<file path="config.mk">
export PLATFORM = ihp-sg13g2
export DESIGN_NAME = lfsr32
export DESIGN_NICKNAME = d
export VERILOG_FILES = /design/src/rtl/pkt_checker_pkg.sv /design/src/rtl/pkt_stream_checker_lfsr32.sv
export SDC_FILE = /design/constraint.sdc
export NUM_CORES = 1
export LEC_CHECK = 0
export BUFFER_PORTS_ARGS = -buffer_cell sg13g2_buf_2
export CORE_UTILIZATION = 30
export CTS_CLUSTER_SIZE = 6
export DETAILED_ROUTE_END_ITERATION = 7
export PLACE_DENSITY_LB_ADDON = 0.25
export SETUP_SLACK_MARGIN = 0.4
export SLEW_MARGIN = 20
export SYNTH_ARGS = -nofsm -noshare
export SYNTH_HDL_FRONTEND = slang
export SYNTH_SLANG_ARGS = --single-unit
</file>
<file path="constraint.sdc">
create_clock -name clk_rtl -period 2.45 [get_ports clk_rtl]
set_clock_uncertainty 0.15 [all_clocks]
set_input_delay 0.49 -clock clk_rtl [delete_from_list [all_inputs] [get_ports clk_rtl]]
set_output_delay 0.49 -clock clk_rtl [all_outputs]
set_load 0.005 [all_outputs]
</file>
<file path="src/rtl/pkt_checker_pkg.sv">
// ---------------------------------------------------------------------------
// pkt_checker_pkg
//   Shared types and constants for the packet stream checker:
//   checker FSM state encoding, LFSR feedback mask, default seed and the
//   single-step LFSR function used by lfsr32.
// ---------------------------------------------------------------------------
package pkt_checker_pkg;

  typedef enum logic [1:0] {
    IDLE = 2'd0,
    RUN  = 2'd1,
    DONE = 2'd2
  } chk_state_t;

  // x^32 + x^22 + x^2 + x + 1, Galois form, right shift
  localparam logic [31:0] LFSR_MASK    = 32'h80200003;
  localparam logic [31:0] DEFAULT_SEED = 32'hBAADF00D;

  function automatic logic [31:0] lfsr_next(input logic [31:0] s);
    return (s >> 1) ^ (s[0] ? LFSR_MASK : '0);
  endfunction

endpackage

</file>
<file path="src/rtl/pkt_stream_checker_lfsr32.sv">
// ---------------------------------------------------------------------------
// lfsr32
//   32-bit Galois LFSR (right shift, mask LFSR_MASK). Load has priority over
//   step. RESET_STATE is the value taken on asynchronous reset; keep it
//   nonzero or the register locks up.
// Ports
//   clk_rtl  in   clock
//   rst_n    in   asynchronous active-low reset
//   i_load   in   load i_seed into the state
//   i_seed   in   32-bit reload value
//   i_step   in   advance one LFSR step
//   o_state  out  current 32-bit state
// ---------------------------------------------------------------------------
import pkt_checker_pkg::*;

module lfsr32 #(
  parameter logic [31:0] RESET_STATE = DEFAULT_SEED
) (
  input  logic        clk_rtl,
  input  logic        rst_n,
  input  logic        i_load,
  input  logic [31:0] i_seed,
  input  logic        i_step,
  output logic [31:0] o_state
);

  logic [31:0] r_state;

  always_ff @(posedge clk_rtl or negedge rst_n) begin
    if (!rst_n) begin
      r_state <= RESET_STATE;
    end else if (i_load) begin
      r_state <= i_seed;
    end else if (i_step) begin
      r_state <= lfsr_next(r_state);
    end
  end

  assign o_state = r_state;

endmodule

</file>
After elaboration in Yosys (flattened, before gate mapping). Index checks and enable logic that the tools add are counted. Widths: inputs -> output; s select.

Output and inout bits: 32. Bits in registers: 32. Word-level logic and storage cells: 6.

Reductions and logical operators: 1. Bitwise operators: 1. Muxes and demuxes: 3.

Operators with widths (number): $mux 32 (3); $xor 31x32->32 (1); $reduce_bool 2->1 (1).

Logic depth before layout (Yosys ltp). Gate-level depths: netlist of the first run.

Depth in word-level cells: 4. Mapped depth: 5. Mapped depth without buffers: 3.

Worst setup path before layout of the first run. Ideal clock, no wire load.

Path type: input to register. Start point: input i_step. End point: register r_state[22], in the netlist o_state[22]. Cell stages on the path: 4. Setup slack: 1304 ps. Arrival: 875 ps. Library setup time: 122 ps. Cell sequence: buf_16 buf_16 mux2_1 mux2_1.

Longest elaborated chain between the ends: 1.

Ends and longest elaborated chain: start: declaration (RTL line pkt_stream_checker_lfsr32.sv:23) `input logic i_step,`; $reduce_bool 2->1 (no source line); end signal: assignment (RTL line pkt_stream_checker_lfsr32.sv:33) `r_state <= i_seed;`; end signal: assignment (RTL line pkt_stream_checker_lfsr32.sv:35) `r_state <= lfsr_next(r_state);`; end: declaration (RTL line pkt_stream_checker_lfsr32.sv:27) `logic [31:0] r_state;`.

No other way between the ends. A chain may end at the register's enable or synchronous reset.

Final worst setup path of the first run.
Start point: input i_step. End point: register r_state[0], in the netlist o_state[0].

The elaborated chain is that of the path after synthesis.

==> results of run 1 <==
## per-layer routing
metal,global-route usage,vias up,wire (um)
Metal1,-,738,-
Metal2,0.125,530,3400
Metal3,0.0714,2,2580
Metal4,0,0,8
Metal5,0,-,0
## power by group
group / internal, uW / total [uW] / switching (uW)
combinational: 102 / 175 / 73.6
clock: 134 / 253 / 118
sequential: 759 / 784 / 25.3
total: 995 / 1210 / 217
## cell usage after synthesis, types with 3 or more instances
cell type and instances:
dfrbpq_1 32, mux2_1 25, o21ai_1 21, a21oi_1 17, inv_1 17, nand2_1 14
nor2_1 10, nand2b_1 8, nor2b_1 7, buf_2 4, xnor2_1 3
## cell type report
type,count,area [um^2],share of cell area
clock buffers,9,131,0.0353
inverters,17,92.5,0.0250
flip-flops and latches,32,1570,0.424
repair buffers,87,753,0.204
multi-input cells,105,1150,0.312
## worst max-delay path by stage
stage / depth (start not counted) / to
2_1_floorplan: 4 / o_state[22]$_DFFE_PN0P_
3_3_place_gp: 5 / o_state[20]$_DFFE_PN0P_
3_5_place_dp: 6 / o_state[0]$_DFFE_PN1P_
4_1_cts: 2 / o_state[0]
5_1_grt: 6 / o_state[0]$_DFFE_PN1P_
6_report: 6 / o_state[0]$_DFFE_PN1P_
## worst register-to-register path, stage delays in order (launching register included)
cell and delay (ns):
dfrbpq_1 0.24, xnor2_1 0.12, a21oi_1 0.08, mux2_1 0.12
## kinds of logic (layout without fill, tap and decap cells)
family | Yosys count | count (layout) | share of synthesized area
AO/OA/AOI/OAI | 38 | 38 | 0.114
XOR/XNOR | 3 | 3 | 0.0144
buffers and inverters | 28 | 113 | 0.100
flip-flops | 32 | 32 | 0.519
multiplexers | 25 | 25 | 0.150
AND/OR/NAND/NOR | 39 | 39 | 0.103
## layout by cell type, fill, tap and decap left out
cell	n
dfrbpq_1	32
nand2_1	14
buf_2	67
nor2b_1	7
o21ai_1	21
xnor2_1	3
inv_1	17
nor2_1	10
buf_4	9
a21oi_1	17
nand2b_1	8
mux2_1	25
buf_1	20
## metrics by stage
step	hold WS [ns]	total power, uW	area (um^2)	std cells
floorplan	0.173	890	3020	165
global placement	0.189	971	3570	241
detailed placement	0.188	972	3570	241
CTS	0.197	1230	3700	250
global route	0.210	1270	3700	250
finish	0.191	1210	3700	250
==> metrics.cfg, run 1 <==
[run_status]
status = finished clean

[worst_setup_path]
r2r_slack_ns = 1.63
cpLargestDelayFamily = buffers and inverters
worstReg2RegEnd = o_state[1]$_DFFE_PN0P_
cp.required_ns = 2.40
cp.arrival_ns = 1.23
rr_startpoint = o_state[0]$_DFFE_PN1P_
worstSetupStartpoint = i_step
path_cells = buf_2, buf_1, buf_1, nand2_1, xnor2_1, o21ai_1
worstRegToRegCells = 3
crit_top_cell = buf_1
path_class = input port to register
cp_max_fo = 8
critPathMaxStageDelay_ns = 0.19
slowest_stage = buf_1
end_kind = register
cp-start-kind = input port
crit_buf_inv = 3

[clocking]
cts_sinks = 32
cts_tree = built
cts_made_buffers = 9
clk_latency_ns = 0.22
clockBufferDepth = 2
cts_htree_levels = 3
cts_resized = 0
root_buffer = buf_4
hold_buffers = 0
clk_pin_slew_worst_paths_ns = 0.04
cts_setup_buffers = 0

[cells_and_area]
n_antenna_cell = 0
post-route-util = 0.377
nNetsFinal = 288
area_growth_pct = 22.3
largest_register_ffs = 32
fillers = 668
post_route_cells_drive_above_1_share = 0.304

[sta]
rsz0062_at_grt = false
fin_tns_setup_ns = 0
post-route-period-util = 0.525
slew_viol_final = 0
setup_viol = 0
slew_headroom = 0.905
period_needed_ns = 1.29
finalHoldViolations = 0
worst_pin_slew_ns = 0.238
timing.fmax_mhz = 777
setup_ws_ns = 1.16
drv_fanout = 0

[placement]
place_hpwl_um = 4960
place_congestion = 0.493
io_buffer_count = 67
dp_slack_ns = 0.923

[die]
nWellTaps = 0
ios = 68
die_area_um2 = 18300
core_area_um2 = 9810
rows = 26
die_y_um = 135
die_w_um = 135
start_util = 0.308

[global_routing]
antenna_found_initial = 0
grt_max_degree = 9
grt_usage = 0.0475
grt_pass1_vias = 1367
grt_overflow = 0
grt_first_pass_wirelength_um = 9110

[logic_synthesis]
netlist.area_leader.share = 0.519
ys_ff_latch = 32
avgSynthCellArea_um2 = 18.3
synth_fp_nets = 201
yosysSeqAreaShare = 0.519
syn_inst = 165
synth_ff_type = dfrbpq_1
netlist_area_um2 = 3020
synth_area_leaders = dfrbpq_1, mux2_1, o21ai_1
yosys_warnings = 1
synth.distinct_cells = 15
yosysTopAreaCell = dfrbpq_1

[detailed_routing]
dr.pass1.iters = 4
wl_per_cell_um = 24.0
via_per_inst = 5.08
wirelength_um = 5990
vias = 1270
drt-initial-drc-count = 43
drc = 0
antenna_violating_nets_post_route = 0

[job]
max_cap_violations = 0

[power]
irDropWorstVdd_uv = 3640
p_per_area_nw_per_um2 = 328
leakage_uw = 0.394

[hold_path]
hold_end = o_state[7]$_DFFE_PN0P_
min_path_cells = 2
hp-class = register to register
hp-start = o_state[8]$_DFFE_PN0P_

No activity file was read; power rests on OpenSTA's default activity.
==> inputs of run 2 (changes only) <==
==> constraint.sdc (replaced) <==
create_clock -name clk_rtl -period 1.2 [get_ports clk_rtl]
set_clock_uncertainty 0.15 [all_clocks]
set_input_delay 0.24 -clock clk_rtl [delete_from_list [all_inputs] [get_ports clk_rtl]]
set_output_delay 0.24 -clock clk_rtl [all_outputs]
set_load 0.005 [all_outputs]
==> run 2 against run 1 <==
Effect of this change: sequential share of layout area fell by 6.6 points; power is 120% higher; setup slack got worse by 0.87 ns; highest routed layer unchanged; worst hold slack got worse by 0.16 ns; combinational power grew to 3.1 times the previous value; die area did not move; routed wire length up 19%; utilization grew 8.5 points; clock power rose by 110%; critical path depth down 4.
==> metrics.cfg, run 2 (same netlist as run 1, synthesis figures left out) <==
[run_status]
status = finished clean

[clocking]
root_buffer = buf_4
cts_made_buffers = 9  ; unchanged
clockBufferDepth = 2  ; unchanged
cts_tree = built
clk_pin_slew_worst_paths_ns = 0.04  ; about the same
clk_latency_ns = 0.23  ; about the same
cts_sinks = 32  ; unchanged
cts_htree_levels = 3  ; unchanged

[sta]
post-route-period-util = 0.759
slew_viol_final = 0  ; unchanged
timing.fmax_mhz = 1100
worst_pin_slew_ns = 0.227  ; -0.0106 ns
rsz0062_at_grt = true
finalHoldViolations = 0  ; unchanged
setup_viol = 0  ; unchanged
slew_headroom = 0.909  ; +0.00422
period_needed_ns = 0.911
fin_hold_ws_ns = 0.0280  ; -0.163 ns
drv_fanout = 0  ; unchanged
fin_tns_setup_ns = 0  ; unchanged

[global_routing]
grt_first_pass_wirelength_um = 10700  ; +17%
grt_usage = 0.0549  ; +0.00742
grt_max_degree = 9  ; unchanged
antenna_found_initial = 0  ; unchanged
grt_overflow = 0  ; unchanged
grt_pass1_vias = 1668  ; +22%

[worst_setup_path]
worstReg2RegEnd = o_state[21]$_DFFE_PN1P_
path_class = register to output pin
end_kind = output pin
path_cells = inv_2, buf_2
rr_startpoint = o_state[0]$_DFFE_PN1P_
worstSetupStartpoint = o_state[12]$_DFFE_PN1P_
cp.arrival_ns = 0.52  ; -0.71 ns
slowest_stage = dfrbpq_1
worstRegToRegCells = 4  ; +1
cp_max_fo = 2  ; -6
cp.required_ns = 0.81  ; -1.59 ns
critPathMaxStageDelay_ns = 0.19  ; about the same
cp-start-kind = register
r2r_slack_ns = 0.35  ; -1.28 ns

[placement]
io_buffer_count = 67  ; unchanged
place_hpwl_um = 5190  ; +4.8%
place_congestion = 0.506  ; +2.6%

[detailed_routing]
dr.pass1.iters = 4  ; unchanged
drt-initial-drc-count = 55  ; +28%
wirelength_metal2_um = 3640  ; +7.0%
antenna_violating_nets_post_route = 0  ; unchanged
via_per_inst = 4.85  ; -4.6%
wirelength_um = 7130  ; +19%
wl_per_cell_um = 22.9  ; -4.3%
wl_metal4_um = 26  ; +230%
route.metal3.wl_um = 3470  ; +34%
vias = 1507  ; +19%
drc = 0  ; unchanged

[die]
nWellTaps = 0  ; unchanged
die_y_um = 135  ; unchanged
die_w_um = 135  ; unchanged
start_util = 0.308  ; unchanged
ios = 68  ; unchanged
die_area_um2 = 18300  ; unchanged
core_area_um2 = 9810  ; unchanged
rows = 26  ; unchanged

[cells_and_area]
n_antenna_cell = 0  ; unchanged
post_route_cells_drive_above_1_share = 0.505  ; +0.201
largest_register_ffs = 32  ; unchanged
nNetsFinal = 349  ; +21%
area_growth_pct = 49.9
layout_commonest_cell = buf_2
fillers = 611  ; -8.5%
final_cell_mix = buf_2, buf_1, dfrbpq_2

[hold_path]
hp-start = i_seed[10]
hold_end = o_state[10]$_DFFE_PN0P_
min_path_cells = 3  ; +1
hp-class = input port to register

[power]
leakage_uw = 0.359  ; -8.8%
irDropWorstVdd_uv = 3540  ; -2.9%
p_per_area_nw_per_um2 = 595  ; +81%

[job]
max_cap_violations = 0  ; unchanged

[run 2: cell count changes in the layout (fill, tap and decap cells not counted), moves of 8 or more]
cell | before | now
dfrbpq_2 | 0 | 30
buf_1 | 20 | 49
dfrbpq_1 | 32 | 2
buf_8 | 0 | 8
buf_2 | 67 | 79
inv_2 | 0 | 16
inv_1 | 17 | 0
dlygate4sd3_1 | 0 | 9
[run 2: stage by stage]
| step | total power (uW) | cell area, um^2 | setup WS (ns) | util | std cells |
|---|---|---|---|---|---|
| 2_1_floorplan | 1820 | 3060 | 0.304 | - | 165 |
| 3_3_place_gp | 2010 | 3720 | 0.122 | 0.379 | 249 |
| 3_5_place_dp | 2010 | 3720 | 0.103 | 0.379 | 249 |
| 4_1_cts | 2650 | 4320 | 0.277 | 0.441 | 300 |
| 5_1_grt | 2830 | 4530 | 0.245 | 0.462 | 311 |
| 6_report | 2690 | 4530 | 0.289 | 0.462 | 311 |
[run 2: critical path: cells and delay by family (launching register included)]
family,cells,cell delay (ns)
buffers and inverters,2,0.11
DFF,1,0.19
[run 2: area by class of cell]
cell class / count / area, um^2 / share of cell area
clock buffer: 9 / 131 / 0.0288
inverter: 17 / 127 / 0.0280
multi-input combinational: 105 / 1200 / 0.265
sequential: 32 / 1620 / 0.358
timing repair buffer: 148 / 1450 / 0.320
[run 2: what timing repair did]
item	CTS	global route
resized for setup	48	29
endpoints found under the setup margin	47	52
pin swaps	0	7
setup buffers	36	8
hold buffers	6	3
endpoints found under the hold margin	6	3
[run 2: routing by layer]
layer	share of wire	GRT usage	vias up
Metal2	0.51	0.126	640
Metal5	0	0	-
Metal1	-	-	862
Metal3	0.49	0.0969	5
Metal4	0.0036	0	0
[run 2: worst max path at each step]
| stage | end | slack (ns) | depth (start not counted) |
|---|---|---|---|
| floorplan | o_state[22]$_DFFE_PN0P_ | 0.30 | 4 |
| global placement | o_state[22]$_DFFE_PN0P_ | 0.12 | 4 |
| detailed placement | o_state[16]$_DFFE_PN1P_ | 0.10 | 6 |
| CTS | o_state[12] | 0.28 | 2 |
| global route | o_state[31] | 0.25 | 2 |
| finish | o_state[12] | 0.29 | 2 |
[run 2: power breakdown]
part	switching [uW]	total, uW	internal (uW)
clock	258	532	274
combinational	214	537	323
sequential	42.4	1620	1580
==> inputs of run 3 (changes only) <==
==> constraint.sdc (replaced) <==
create_clock -name clk_rtl -period 0.85 [get_ports clk_rtl]
set_clock_uncertainty 0.15 [all_clocks]
set_input_delay 0.17 -clock clk_rtl [delete_from_list [all_inputs] [get_ports clk_rtl]]
set_output_delay 0.17 -clock clk_rtl [all_outputs]
set_load 0.005 [all_outputs]
==> run 3 against run 2 <==
Effect of this change: the flow now finishes with violations (hold timing, setup timing); first-iteration DRC count grew 7.3%; sequential power grew 42%; die area is the same; worst hold slack lost 0.099 ns; utilization grew 4.0 points; clock-buffer cell count grew 6; final cell count grew 0.64%; setup slack lost 0.30 ns; critical endpoint is now o_state[0].
==> metrics.cfg, run 3 (same netlist as run 1, synthesis figures left out) <==
[run_status]
status = finished with violations
failed_checks = hold timing, setup timing

[sta]
setup_viol = 2  ; +2
post-route-period-util = 1.01
fin_hold_ws_ns = -0.0707  ; -0.0988 ns
period_needed_ns = 0.858
rsz0062_at_grt = true
drv_fanout = 0  ; unchanged
slew_viol_final = 0  ; unchanged
worst_pin_slew_ns = 0.113  ; -0.114 ns
finalHoldViolations = 33  ; +33
timing.fmax_mhz = 1170
slew_headroom = 0.955  ; +0.0455
setup_ws_ns = -0.00769  ; -0.297 ns

[worst_setup_path]
cp_max_fo = 4  ; +2
worstSetupStartpoint = o_state[0]$_DFFE_PN1P_
cp.required_ns = 0.53  ; -0.28 ns
cp.arrival_ns = 0.54  ; +0.02 ns
end_kind = output pin
path_class = register to output pin
cp-start-kind = register
rr_startpoint = o_state[23]$_DFFE_PN1P_

[placement]
dp_slack_ns = -0.128  ; -0.231 ns
place_hpwl_um = 5190  ; -0.15%
place_congestion = 0.504  ; -0.43%
io_buffer_count = 67  ; unchanged

[die]
rows = 26  ; unchanged
die_w_um = 135  ; unchanged
die_area_um2 = 18300  ; unchanged
core_area_um2 = 9810  ; unchanged
start_util = 0.308  ; unchanged
ios = 68  ; unchanged
die_y_um = 135  ; unchanged
nWellTaps = 0  ; unchanged

[clocking]
clockBufferDepth = 2  ; unchanged
cts_made_buffers = 9  ; unchanged
clk_latency_ns = 0.22  ; about the same
clk_pin_slew_worst_paths_ns = 0.04  ; about the same
cts_tree = built
cts_sinks = 32  ; unchanged
root_buffer = buf_4
cts_htree_levels = 3  ; unchanged

[detailed_routing]
via_per_inst = 4.86  ; +0.22%
wl_per_cell_um = 23.5  ; +2.5%
dr.pass1.iters = 4  ; unchanged
antenna_violating_nets_post_route = 0  ; unchanged
wl_metal4_um = 81  ; +210%
drt-initial-drc-count = 59  ; +7.3%
route.metal3.wl_um = 3500  ; +0.84%
wirelength_metal2_um = 3770  ; +3.7%
wirelength_um = 7350  ; +3.1%
drc = 0  ; unchanged
vias = 1520  ; +0.86%

[global_routing]
grt_overflow = 0  ; unchanged
grt_usage = 0.0559  ; +0.000956
grt_max_degree = 9  ; unchanged
grt_pass1_vias = 1679  ; +0.66%
grt_first_pass_wirelength_um = 10900  ; +2.5%
antenna_found_initial = 0  ; unchanged

[cells_and_area]
post_route_cells_drive_above_1_share = 0.623  ; +0.118
nNetsFinal = 345  ; -1.1%
layout_commonest_cell = buf_2
largest_register_ffs = 32  ; unchanged
final_cell_mix = buf_2, buf_1, dfrbpq_2
area_growth_pct = 62.8
fillers = 570  ; -6.7%
n_antenna_cell = 0  ; unchanged

[power]
irDropWorstVdd_uv = 6780  ; +92%
p_total_uw = 4060  ; +51%
p_per_area_nw_per_um2 = 825  ; +39%
leakage_uw = 0.351  ; -2.4%

[hold_path]
hp-class = input port to register
hp-start = i_seed[14]

[job]
max_cap_violations = 0  ; unchanged

run 3: changes by cell type in the layout (fill, tap and decap cells not counted), sizes merged:
cell         previous run  this run
buf                   148       159
dlygate4sd3             9         0
run 3: critical path: stages, from the launching register on:
cell	delay, ns
dfrbpq_2	0.21
inv_2	0.03
buf_2	0.07
run 3: where the power goes:
group	switching, uW	internal (uW)	total (uW)
sequential	70.4	2230	2300
combinational	327	572	899
clock	393	466	859
total	790	3270	4060
run 3: worst paths after layout:
path / to / slack, ns / cells past startpoint
max: o_state[0] / -0.008 / 2
min in group asynchronous: o_state[19]$_DFFE_PN1P_ / -0.03 / 1
min: o_state[14]$_DFFE_PN1P_ / -0.07 / 2
max in group asynchronous: o_state[3]$_DFFE_PN1P_ / 0.40 / 3
min reg2reg: o_state[4]$_DFFE_PN0P_ / 0.27 / 3
max reg2reg: o_state[22]$_DFFE_PN0P_ / 0.02 / 5
run 3: metrics by stage:
stage,setup TNS (ns),cells,utilization,instance area (um^2)
final,-0.0121,313,0.501,4920
after global routing,-0.654,313,0.501,4920
after CTS,-0.0799,303,0.474,4650
after detailed placement,-3.12,248,0.405,3980
after global placement,-2.71,248,0.405,3980
after floorplan,0,165,-,3080
run 3: routing by layer:
metal / share of wire / global-route usage
Metal2: 0.51 / 0.125
Metal3: 0.48 / 0.0994
Metal4: 0.011 / 0.00129
Metal5: 0 / 0
run 3: area by class of cell:
class / instances / area (um^2) / share of cell area
Sequential cell: 32 / 1620 / 0.329
Multi-Input combinational cell: 105 / 1260 / 0.256
Inverter: 17 / 131 / 0.0265
Timing Repair Buffer: 144 / 1740 / 0.353
Clock buffer: 15 / 174 / 0.0354
run 3: timing repair:
item                                   in CTS  in global routing
pin swaps                                   7                 12
cloned                                      0                  0
setup endpoints to repair                  88                 64
resized for setup                          58                 39
setup buffers                              40                 10
endpoints found under the hold margin      35                 34
